`src/rtl/prime_scan_ctrl.sv`:
```
// Sweeps candidates lo..hi through an external prime detector, queues each prime
// in a small FIFO for a valid/ready consumer and counts the primes found.
module prime_scan_ctrl #(
   parameter int W     = 4,
   parameter int DEPTH = 4,
   parameter int CW    = 5
) (
   input  logic          clk,
   input  logic          rst,
   input  logic          start,
   input  logic [W-1:0]  lo,
   input  logic [W-1:0]  hi,
   output logic [W-1:0]  cand,
   input  logic          prime,
   output logic          busy,
   output logic          done,
   output logic [CW-1:0] cnt,
   output logic [W-1:0]  q_data,
   output logic          q_valid,
   input  logic          q_ready
);
   localparam int AW = (DEPTH > 1) ? $clog2(DEPTH) : 1;

   typedef enum logic [1:0] {IDLE, SCAN, DONE} state_t;

   state_t        state_q, state_d;
   logic [W-1:0]  cand_q, cand_d;
   logic [W-1:0]  hi_q, hi_d;
   logic [CW-1:0] cnt_q, cnt_d;

   logic [W-1:0]  mem_q [DEPTH];
   logic [AW:0]   wr_ptr_q, rd_ptr_q;
   logic          full, empty, push, pop;

   // Pointers carry one extra wrap bit so full and empty are distinguishable.
   assign empty = (wr_ptr_q == rd_ptr_q);
   assign full  = (wr_ptr_q[AW-1:0] == rd_ptr_q[AW-1:0]) && (wr_ptr_q[AW] != rd_ptr_q[AW]);
   assign pop   = !empty && q_ready;

   always_comb begin
      state_d = state_q;
      cand_d  = cand_q;
      hi_d    = hi_q;
      cnt_d   = cnt_q;
      push    = 1'b0;
      case (state_q)
         IDLE: begin
            if (start) begin
               cnt_d = '0;
               hi_d  = hi;
               if (lo <= hi) begin
                  cand_d  = lo;
                  state_d = SCAN;
               end else begin
                  state_d = DONE;
               end
            end
         end
         SCAN: begin
            // full is taken from registered pointers, so a same-cycle pop cannot unblock a push.
            if (!(prime && full)) begin
               if (prime) begin
                  push  = 1'b1;
                  cnt_d = cnt_q + CW'(1);
               end
               if (cand_q == hi_q) begin
                  state_d = DONE;
               end else begin
                  cand_d = cand_q + W'(1);
               end
            end
         end
         DONE: begin
            state_d = IDLE;
         end
         default: begin
            state_d = IDLE;
         end
      endcase
   end

   always_ff @(posedge clk or posedge rst) begin
      if (rst) begin
         state_q <= IDLE;
         cand_q  <= '0;
         hi_q    <= '0;
         cnt_q   <= '0;
      end else begin
         state_q <= state_d;
         cand_q  <= cand_d;
         hi_q    <= hi_d;
         cnt_q   <= cnt_d;
      end
   end

   always_ff @(posedge clk or posedge rst) begin
      if (rst) begin
         wr_ptr_q <= '0;
         rd_ptr_q <= '0;
         for (int i = 0; i < DEPTH; i++) begin
            mem_q[i] <= '0;
         end
      end else begin
         if (push) begin
            mem_q[wr_ptr_q[AW-1:0]] <= cand_q;
            wr_ptr_q                <= wr_ptr_q + (AW+1)'(1);
         end
         if (pop) begin
            rd_ptr_q <= rd_ptr_q + (AW+1)'(1);
         end
      end
   end

   assign cand    = cand_q;
   assign cnt     = cnt_q;
   assign busy    = (state_q != IDLE);
   assign done    = (state_q == DONE);
   assign q_valid = !empty;
   assign q_data  = mem_q[rd_ptr_q[AW-1:0]];

endmodule

```
`config.mk`:
```
export PLATFORM = ihp-sg13g2
export DESIGN_NAME = prime_scan_ctrl
export DESIGN_NICKNAME = d
export VERILOG_FILES = /design/src/rtl/prime_scan_ctrl.sv
export SDC_FILE = /design/constraint.sdc
export NUM_CORES = 1
export LEC_CHECK = 0
export BUFFER_PORTS_ARGS = -buffer_cell sg13g2_buf_4
export CORE_MARGIN = 17
export CORE_UTILIZATION = 33
export CTS_CLUSTER_SIZE = 5
export DETAILED_ROUTE_END_ITERATION = 10
export SLEW_MARGIN = 20
export SYNTH_ARGS = -nofsm -noshare
export SYNTH_HDL_FRONTEND = slang
export SYNTH_SLANG_ARGS = --single-unit
export TNS_END_PERCENT = 100
```
`constraint.sdc`:
```
create_clock -name clk -period 1.1 [get_ports clk]
set_input_delay 0.055 -clock clk [delete_from_list [all_inputs] [get_ports clk]]
set_output_delay 0.055 -clock clk [all_outputs]
set_load 0.005 [all_outputs]
```
# == After elaboration in Yosys (flattened, before gate mapping) ==
# Cells that the tools add are included.
# op_classes
eq_ne,12
bitwise_logic,2
add_sub_neg,4
n_mux,23
order_cmp,4
reduce_logical,12
# ops
cell,count
$mux 4,7
$bwmux 16,1
$mux 5,3
$ne 2x2->1 const B,6
$pmux 5 s2,1
$bmux 4 s2,1
$demux 4 s2,1
$mux 2,4
$pmux 4 s2,1
$add 3x1->3 const B,2
$ge 3x3->1 const B,2
$not 2->3,2
$add 5x1->5 const B,1
$reduce_and 5->1,1
$add 4x1->4 const B,1
$eq 4x4->1,1
$le 4x4->1,1
$logic_and 1x1->1,4
$pmux 2 s2,1
$reduce_and 4->1,1
$reduce_bool 2->1,2
$eq 3x3->1,1
$lt 3x1->1 const B,1
$mux 1,3
other kinds (8),8
# word_totals
input_bits,13
output_inout_bits,16
wordCells,67
regBits,37

# == Logic depth before layout (Yosys ltp) ==
# Gate-level depths: netlist (run 1).
# depth
word_depth,6
mapped_depth,8
ltp_nobuf,6

# == Worst setup path after synthesis (run 1) ==
# No wires, ideal clock.
# synth_path
kind,register to register
start,register rd_ptr_q[0]
end,register mem_q[1] (netlist name)
arrival_time_ps,1045
setup_ps,122
required_ps,978
setup_slack_ps,-68
period_less_slack_ps,1168
path_stages_with_launch,9
n_path_buf,2
cell_sequence,dfrbpq_1 > buf_16 > xnor2_1 > nand3_1 > and3_1 > buf_8 > nand2_2 > nor2_2 > mux2_1
# synth_via
elab_chain_len,5
# synth_rtl
element,line,source
"start, declared",32,"logic [AW:0] wr_ptr_q, rd_ptr_q;"
"start signal, assigned",109,rd_ptr_q <= rd_ptr_q + (AW+1)'(1);
$eq 2x2->1,37,assign full = (wr_ptr_q[AW-1:0] == rd_ptr_q[AW-1:0]) && (wr_ptr_q[AW] != rd_ptr_q[AW]);
$logic_and 1x1->1,37,
$logic_and 1x1->1,61,if (!(prime && full)) begin
$mux 1,61,
$mux 1,46,case (state_q)
"end signal, assigned by index",105,mem_q[wr_ptr_q[AW-1:0]] <= cand_q;
"end, declared",31,logic [W-1:0] mem_q [DEPTH];
# No other way between the ends.
# A chain may end at the register's enable or synchronous reset.

# == Worst setup path after layout (run 1) ==
# layout_path
start,register wr_ptr_q[0]
end,register mem_q[1] (netlist name)
# layout_via
elab_chain_len,6
word_cells_on_any_way,12
classes_between,order compare (2); eq/ne (1); mux (5); bitwise (1); reduce/logical (3)
# layout_rtl
element,line,source
"start, declared",32,
"start signal, assigned",106,wr_ptr_q <= wr_ptr_q + (AW+1)'(1);
$not 2->3 (not written as such),105,
$ge 3x3->1 (not written as such) or $lt 3x1->1 (tied branches),105,
$logic_and 1x1->1 (not written as such),105,
$mux 4 (not written as such),105,
$demux 4 s2,105,
$bwmux 16,105,
# Parallel ways exist; a longest one is shown, timed or not.

==> impl_results.md, run 1 <==
* Hold EP: cand[1]
* Metal2 wire length at 3.09 mm
* Num ports at 29
* Post-DRT Antenna Nets at 0
* Area growth, synth to finish at 23.6%
* Reg-to-Reg End: mem_q[1]
* Rows at 26
* Worst Setup Path Type: flip-flop to flip-flop
* Final WL at 5.91 mm
* CP Launch Type: flip-flop
* Crit path max fanout at 5
* Status: finished, violations left
* Core Area at 0.0100 mm^2
* Hold Crit Start: lo[1]
* Clock transition at the registers of the reported paths at 0.04 ns
* Routed wl Metal3 at 2.77 mm
* Iteration count of the initial detailed-routing pass at 3
* HPWL after detailed placement at 4.54 mm
* Violation count after the first detailed-route iteration at 86
* Vias in the first global route at 1,517
* Fmax at 0.900 GHz
* Final #Nets at 253
* Dominant cell type by area after synthesis: dfrbpq_1
* RSZ-0062 raised after global routing: yes
* GR Util All Layers at 4.76%
* Failing checks: negative setup slack
* Routed via count at 1,414
* Placed insts at 225
* Final min period at 1.11 ns
* IO buf count at 28
* Clk sink count at 37
* Critical path arrival at 1.22 ns
* Worst Path Required at 1.21 ns
* PnR worst setup slack at -0.0115 ns
* N_diodes at 0
* Routed len/inst at 24.5 um
* Ys Warns at 1
* Hold path depth at 3
* Unique cell type count in the Yosys netlist at 30
* Rel. slew slack at 91.1%
* Tcrit/Tclk final at 101%
* Max-cap violations at 0
* Largest net degree at the start of global routing at 9
* Static Leak at 383 nW
* Drt drc at 0
* PwrDens at 1380 mW/mm^2
* Final Wtd Congestion at 0.512
* TritonCTS clock tree: done
* CTS max path bufs at 2
* Core Util, Final at 42.7%
* Hold_ws at 0.0216 ns
* R2R cell count at 6
* Die width at 136 um
* Synth area leaders: dfrbpq_1 (52%), mux2_1 (10%), mux4_1 (4.4%)
* Final setup violating endpoints at 1
* Mapped Nets at 178
* R2R Setup Slk at -0.01 ns
* Ys flop type: dfrbpq_1
* Peak VDD IR at 0.00460 V
* Top cell type's share of synthesized area at 52.5%
* Metal4 wire len at 47 um
* Slew @ Worst Pin at 0.224 ns
* Mapped cell area at 0.00345 mm^2
* Final Skew at 0.00355 ns
* Root buffer cell: buf_4
* CTS Buf Count at 9
* Setup TNS at -0.0115 ns
* Finished Layout Cells at 241
* Clk Latency, worst-skew pair at 0.23 ns
* Worst hold path type: input port to flip-flop
* Vias/cell at 5.87
* First-pass GRT wire length at 9.41 mm
* Syn avg cell area at 20.9 um^2
* Sequential share of the synthesized area at 52.5%
* Die area at 0.0186 mm^2
* Fraction of layout cells with a size suffix above 1 at 27.0%
* R2r startpoint: wr_ptr_q[0]
* Total power at 5.89 mW
* Max-fanout violation count at 0
* Num tapcells at 0
* Die height at 136 um
* # H-tree levels at 3
* Flops & latches, synth at 37
* Slew Limit Fails at 0
* Hold Vio Cnt, Final at 0
* GRT overflow at 0
* Antenna violations before repair at 0
* Gate Count Post-Synth at 165
* CP Capture Type: flip-flop
* Initial core utilization at 34.5%
metrics by stage:
stage	cell area (um^2)	setup WS (ns)
finish	4270	-0.0115
global route	4270	-0.0804
global placement	4040	0.00922
detailed placement	4040	-0.0166
CTS	4200	-0.00498
floorplan	3460	-0.0404
cells in the mapped netlist, drive strengths merged, types with 3 or more instances:
cell,number
a21oi,3
nor2b,5
buf,5
dfrbpq,37
nand3,6
and3,4
o21ai,15
xor2,7
or2,3
nand2b,5
xnor2,6
nand2,10
nor4,4
inv,6
mux2,19
nor3,3
nor2,11
mux4,4
per-layer routing:
layer,GRT usage [%],vias up,part of all wire (%)
Metal1,-,770,-
Metal2,11.2,632,52
Metal3,8.17,12,47
Metal4,0,0,0.79
Metal5,0,-,0
worst max path at each step:
stage / from / endpoint / slack, ns / cells after the start
2_1_floorplan: rd_ptr_q[0] / mem_q[1] / -0.04 / 8
3_3_place_gp: hi_q[1] / cand[2] / 0.009 / 7
3_5_place_dp: rd_ptr_q[2] / cnt[1] / -0.02 / 7
4_1_cts: wr_ptr_q[1] / mem_q[1] / -0.005 / 6
5_1_grt: state_q[1] / cand[1] / -0.08 / 7
6_report: wr_ptr_q[0] / mem_q[1] / -0.01 / 6
placed cells by master (no fill, tap or decap), types with 6 or more instances in the layout:
master,synthesis,final
buf_4,0,38
buf_1,0,35
dfrbpq_1,37,27
mux2_1,19,19
o21ai_1,15,15
dfrbpq_2,0,10
inv_1,6,9
xor2_1,7,7
nand2_1,8,7
nor2_1,8,7
xnor2_1,6,6
nand3_1,6,6
where the power goes:
part	internal [mW]	total [mW]	switching, mW
clock network	0.308	0.616	0.308
logic	1.34	2.31	0.969
registers	2.72	2.97	0.244
registers in the layout, indices dropped and copies added (netlist names):
name / flops
mem_q: 16
cnt: 5
cand: 4
hi_q: 4
rd_ptr_q: 3
wr_ptr_q: 3
state_q: 2
layout make-up:
cell class                      instances  area, um^2
Fill cell                             614        5730
Multi-Input combinational cell        117        1500
Clock buffer                            9         131
Clock inverter                          3        16.3
Timing Repair Buffer                   69         757
Sequential cell                        37        1830
Inverter                                6        32.7
worst max-delay path: stages (launching register included):
cell and delay [ns]:
dfrbpq_2 0.19, xnor2_1 0.12, nand3_1 0.08, and3_1 0.15, nand2_2 0.09, nor2_2 0.17, mux2_1 0.20
cells by family after synthesis:
group,after synthesis,share of synthesized area [%]
simple gates,58,16.5
flops,37,52.5
compound gates,23,6.56
mux,23,14.4
xor+xnor,13,5.46
buf+inv,11,4.57
timing repair:
item / in CTS / in global routing
pin swaps: 1 / 22
setup buffers: 0 / 4
hold buffers: 0 / 1
resized for setup: 2 / 13
endpoints found under the hold margin: 0 / 1
endpoints found under the setup margin: 11 / 27
Note: power is estimated with default switching activity, not from simulation.
==> run 2, diff against run 1 <==
--- a/config.mk
+++ b/config.mk
@@ -10,6 +10,7 @@
 export CORE_UTILIZATION = 33
 export CTS_CLUSTER_SIZE = 5
 export DETAILED_ROUTE_END_ITERATION = 10
+export SKIP_LAST_GASP = 1
 export SLEW_MARGIN = 20
 export SYNTH_ARGS = -nofsm -noshare
 export SYNTH_HDL_FRONTEND = slang
==> run 2 against run 1 <==
Net effect: the flow still finishes with violations (negative setup slack); setup slack worse by 0.0013 ns; global-route usage unchanged; non-clock buffer count unchanged; highest routed layer unchanged; cell count unchanged; combinational power about the same; cell area down 0.13%; clock-buffer cell count unchanged; critical path depth unchanged.
==> impl_results.md, run 2 (same netlist as run 1, synthesis figures left out) <==
* Final min period at 1.11 ns
* Setup TNS at -0.0128 ns
* Placed insts at 225
* Failing checks: negative setup slack
* Vias in the first global route at 1,517
* R2R cell count at 6
* PwrDens at 1380 mW/mm^2
* Max stage delay on crit path at 0.20 ns
* Max-cap violations at 0
* Tcrit/Tclk final at 101%
* Drt drc at 0
* # H-tree levels at 3
* Largest reg by FF count: mem_q
* Max-fanout violation count at 0
* CTS max path bufs at 2
* Initial core utilization at 34.5%
* Post-DRT Antenna Nets at 0
* Die area at 0.0186 mm^2
* Fraction of layout cells with a size suffix above 1 at 27.0%
* Clk Latency, worst-skew pair at 0.23 ns
* IO buf count at 28
* Antenna violations before repair at 0
* Worst hold path type: input port to flip-flop
* Iteration count of the initial detailed-routing pass at 4
* Violation count after the first detailed-route iteration at 86
* GRT overflow at 0
* RSZ-0062 raised after global routing: yes
* Largest net degree at the start of global routing at 9
* CTS Buf Count at 9
* Crit path max fanout at 5
* Num ports at 29
* Final Skew at 0.00355 ns
* Die width at 136 um
* Finished Layout Cells at 241
* N_diodes at 0
* Die height at 136 um
* HPWL after detailed placement at 4.54 mm
* Slowest CP cell: mux2_1
* Rel. slew slack at 91.1%
* CP Launch Type: flip-flop
* Max reg flops at 16
* Worst Path Required at 1.21 ns
* CP Capture Type: flip-flop
* Slew @ Worst Pin at 0.224 ns
* Rows at 26
* Slew Limit Fails at 0
* Commonest non-fill, non-tap cell in the layout: buf_4
* Final setup violating endpoints at 1
* Num tapcells at 0
* Area growth, synth to finish at 23.5%
* Worst Setup Path Type: flip-flop to flip-flop
* Routed len/inst at 24.5 um
* Most frequent cells in the layout: buf_4 (37), buf_1 (35), dfrbpq_1 (27), mux2_1 (19), o21ai_1 (15)
* Hold path depth at 3
* Final #Nets at 253
* Critical path arrival at 1.22 ns
* TritonCTS clock tree: done
* Hold Vio Cnt, Final at 0
* Hold_ws at 0.0216 ns
* Routed via count at 1,410
* Peak VDD IR at 0.00460 V
* GR Util All Layers at 4.76%
* Fmax at 0.899 GHz
* Clk sink count at 37
* Static Leak at 383 nW
* Final WL at 5.91 mm
* Core Area at 0.0100 mm^2
* Final Wtd Congestion at 0.512
* PnR worst setup slack at -0.0128 ns
* CP cell instances: xnor2_1, nand3_1, and3_1, nand2_2, nor2_2, mux2_1
* Vias/cell at 5.85
* First-pass GRT wire length at 9.41 mm
* Status: finished, violations left
* Root buffer cell: buf_4
* Clock transition at the registers of the reported paths at 0.04 ns
run 2: worst max-delay path, delay by kind of cell, from the launching register on:
family        cells  cell delay [ns]
simple gates      4             0.49
mux               1             0.20
xor+xnor          1             0.12
flops             1             0.19
run 2: through the flow:
stage	cell area, um^2	util, %	setup WS, ns	total power [mW]
2_1_floorplan	3460	-	-0.0404	4.44
3_3_place_gp	4040	40.4	0.00922	5.20
3_5_place_dp	4040	40.4	-0.0166	5.23
4_1_cts	4200	42.0	-0.00498	5.86
5_1_grt	4270	42.7	-0.0804	6.27
6_report	4270	42.7	-0.0128	5.88
run 2: worst paths after layout:
kind	from	endpoint	slack [ns]
min reg2reg	hi_q[3]	hi_q[3]	0.30
max in group asynchronous	rst	cand[1]	0.70
min in group asynchronous	rst	mem_q[3]	0.27
max	wr_ptr_q[0]	mem_q[1]	-0.01
max reg2reg	wr_ptr_q[0]	mem_q[1]	-0.01
min	lo[1]	cand[1]	0.02
run 2: timing repair:
item,in CTS,in global routing
hold buffers,0,1
setup endpoints to repair,11,27
pin swaps,1,22
gates resized for setup,2,12
endpoints found under the hold margin,0,1
setup buffers,0,4
run 2: layout make-up:
cell class / instances / area, um^2
Fill cell: 615 / 5740
Clock buffer: 9 / 131
Timing Repair Buffer: 69 / 751
Multi-Input combinational cell: 117 / 1500
Sequential cell: 37 / 1830
Clock inverter: 3 / 16.3
Inverter: 6 / 32.7
run 2: power by group:
part | internal, mW | switching [mW] | total [mW]
clock network | 0.308 | 0.308 | 0.616
registers | 2.72 | 0.244 | 2.97
logic | 1.33 | 0.968 | 2.30
run 2: routing by layer:
metal   wire (um)  track usage [%]
Metal5          0                0
Metal4         47                0
Metal2       3100             11.2
Metal3       2770             8.17
==> run 3, diff against run 2 <==
--- a/config.mk
+++ b/config.mk
@@ -5,6 +5,7 @@
 export SDC_FILE = /design/constraint.sdc
 export NUM_CORES = 1
 export LEC_CHECK = 0
+export ABC_AREA = 1
 export BUFFER_PORTS_ARGS = -buffer_cell sg13g2_buf_4
 export CORE_MARGIN = 17
 export CORE_UTILIZATION = 33
==> run 3 against run 2 <==
Net effect: area after synthesis increased by 2.5%; cell count rose by 31%; critical path depth is 3 higher; the run now ends clean; non-clock buffer count is 8 lower; via count rose by 20%; total power shrank 6.2%; highest routed layer unchanged; synthesized cell count grew 48%; sequential share of layout area shrank 2.0 points; register-to-register slack improved by 0.07 ns; wire length increased by 8.4%; sequential power is 4% lower; clock-buffer cell count is the same.
==> impl_results.md, run 3 <==
* CP Launch Type: flip-flop
* Core Area at 0.0101 mm^2
* Clk Latency, worst-skew pair at 0.23 ns
* Die area at 0.0189 mm^2
* Peak VDD IR at 0.00948 V
* Iteration count of the initial detailed-routing pass at 4
* CP cell instances: xnor2_1, nor2_2, nand2_1, nand2_2, buf_1, nor3_2, buf_8, nor2_1, a21oi_1
* Final Wtd Congestion at 0.478
* Post-DRT Antenna Nets at 0
* Slowest CP cell: dfrbpq_2
* FILL cells at 657
* CP startpoint: wr_ptr_q[2]
* Antenna violations before repair at 0
* Clock transition at the registers of the reported paths at 0.04 ns
* Max-cap violations at 0
* Max-fanout violation count at 0
* CTS max path bufs at 2
* Largest net degree at the start of global routing at 9
* CP Capture Type: flip-flop
* First-pass GRT wire length at 10.5 mm
* Num ports at 29
* Mapped cell area at 0.00354 mm^2
* Worst Setup Path Type: flip-flop to flip-flop
* Rel. slew slack at 89.3%
* GR Util All Layers at 4.94%
* Vias/cell at 5.38
* Tcrit/Tclk final at 94.9%
* Worst Path Required at 1.21 ns
* Routed via count at 1,695
* Most frequent cell after synthesis: nand2_1
* Drt drc at 0
* Post-synth top cells: nand2_1 (69), dfrbpq_1 (37), o21ai_1 (28), inv_1 (25), nor2_1 (22)
* GRT overflow at 0
* Worst hold path type: input port to flip-flop
* Routed len/inst at 20.3 um
* Initial core utilization at 34.9%
* Vias in the first global route at 1,791
* R2r startpoint: wr_ptr_q[2]
* Hold Vio Cnt, Final at 0
* Hold path depth at 3
* Placed insts at 298
* Mapped Nets at 257
* Max reg flops at 16
* Sequential share of the synthesized area at 51.2%
* RSZ-0062 raised after global routing: yes
* CP bufs+invs at 2
* Ys flop type: dfrbpq_1
* TritonCTS clock tree: done
* Die width at 138 um
* Dominant cell type by area after synthesis: dfrbpq_1
* Die height at 138 um
* Total power at 5.52 mW
* Slew Limit Fails at 0
* Reg-to-Reg End: mem_q[6]
* Root buffer cell: buf_4
* IO buf count at 28
* Metal2 wire length at 3.30 mm
* Slew @ Worst Pin at 0.268 ns
* Ys Warns at 1
* Top cell type's share of synthesized area at 51.2%
* Clk sink count at 37
* N_diodes at 0
* Status: completed
* Critical path arrival at 1.15 ns
* Violation count after the first detailed-route iteration at 106
* Commonest non-fill, non-tap cell in the layout: nand2_1
* Final Skew at 0.00567 ns
* Largest reg by FF count: mem_q
* Crit path max fanout at 8
* R2R Setup Slk at 0.06 ns
* CP endpoint: mem_q[6]
* PwrDens at 1240 mW/mm^2
* Critical path's top delay family: simple AND/OR/NAND/NOR gates
* # H-tree levels at 3
* Unique cell type count in the Yosys netlist at 19
* Final WL at 6.41 mm
* Fmax at 0.958 GHz
* Gate Count Post-Synth at 244
* Max Used Layer: Metal4
* Flops & latches, synth at 37
* Final min period at 1.04 ns
* Syn avg cell area at 14.5 um^2
* Area growth, synth to finish at 25.8%
* Max stage delay on crit path at 0.20 ns
* Final #Nets at 327
* Metal4 wire len at 56 um
* Synth area leaders: dfrbpq_1 (51%), nand2_1 (14%), o21ai_1 (7.2%)
* CTS Buf Count at 9
* Rows at 26
* Static Leak at 375 nW
* Final setup violating endpoints at 0
* Most frequent cells in the layout: nand2_1 (65), buf_4 (38), dfrbpq_1 (32), o21ai_1 (28), inv_1 (27)
* Fraction of layout cells with a size suffix above 1 at 22.2%
* Hold_ws at 0.0127 ns
* Stages on the worst setup path at 9
* Cts hold-fix bufs at 0
* R2R cell count at 9
* Routed wl Metal3 at 3.06 mm
* HPWL after detailed placement at 5.03 mm
* Finished Layout Cells at 315
* Num tapcells at 0
## run 3: changes by cell type after synthesis, sizes merged, moves of 5 or more
cell / change
nand2: +62
nand2b: -5
nor2: +14
mux2: -19
inv: +21
nand3: +13
o21ai: +13
a21oi: +7
## run 3: repair_timing
action                     CTS  global route
cloned                       0             0
setup endpoints to repair    5            27
gates resized for setup      2            18
pin swaps                    0            13
setup buffers                0             5
## run 3: how the worst min path moves through the flow
stage,start,end,slack [ns]
after global placement,hi[0],hi_q[0],0.25
after floorplan,hi[0],hi_q[0],0.18
after detailed placement,hi[0],hi_q[0],0.25
after CTS,hi[0],hi_q[0],0.005
after global routing,hi[0],hi_q[0],0.005
final,hi[0],hi_q[0],0.01
## run 3: logic make-up (layout without fill, tap and decap cells)
| family | count (synthesis) | count (layout) | synth area share, % |
|---|---|---|---|
| compound gates | 39 | 39 | 10.0 |
| xor+xnor | 14 | 14 | 5.74 |
| buf+inv | 29 | 100 | 4.87 |
| flops | 37 | 37 | 51.2 |
| simple gates | 125 | 125 | 28.2 |
## run 3: worst reg2reg max path: stages (launching register included)
cell and delay (ns):
dfrbpq_2 0.20, xnor2_1 0.13, nor2_2 0.07, nand2_1 0.05, nand2_2 0.08, buf_1 0.09, nor3_2 0.09, buf_8 0.11
nor2_1 0.03, a21oi_1 0.06
## run 3: power by group
group / internal, mW / switching (mW)
clock: 0.308 / 0.310
combinational: 0.988 / 1.06
sequential: 2.62 / 0.236
## run 3: per-layer routing
| layer | vias to the layer above | track usage (%) |
|---|---|---|
| Metal5 | - | 0 |
| Metal4 | 0 | 0 |
| Metal3 | 16 | 8.24 |
| Metal2 | 727 | 12.0 |
| Metal1 | 952 | - |
## run 3: layout make-up
class / count / area [um^2] / area share [%]
sequential: 37 / 1820 / 40.9
inverter: 27 / 163 / 3.67
multi-input combinational: 178 / 1580 / 35.5
timing repair buffer: 61 / 740 / 16.6
clock buffer: 9 / 131 / 2.93
clock inverter: 3 / 16.3 / 0.367
## run 3: through the flow
step	worst slack, ns	cell area (um^2)	setup TNS, ns	utilization, %
floorplan	0.0274	3540	0	-
global placement	0.0161	4180	0	41.2
detailed placement	0.00127	4190	0	41.4
CTS	0.0106	4350	0	42.9
global route	-0.0320	4450	-0.159	43.9
finish	0.0565	4450	0	43.9
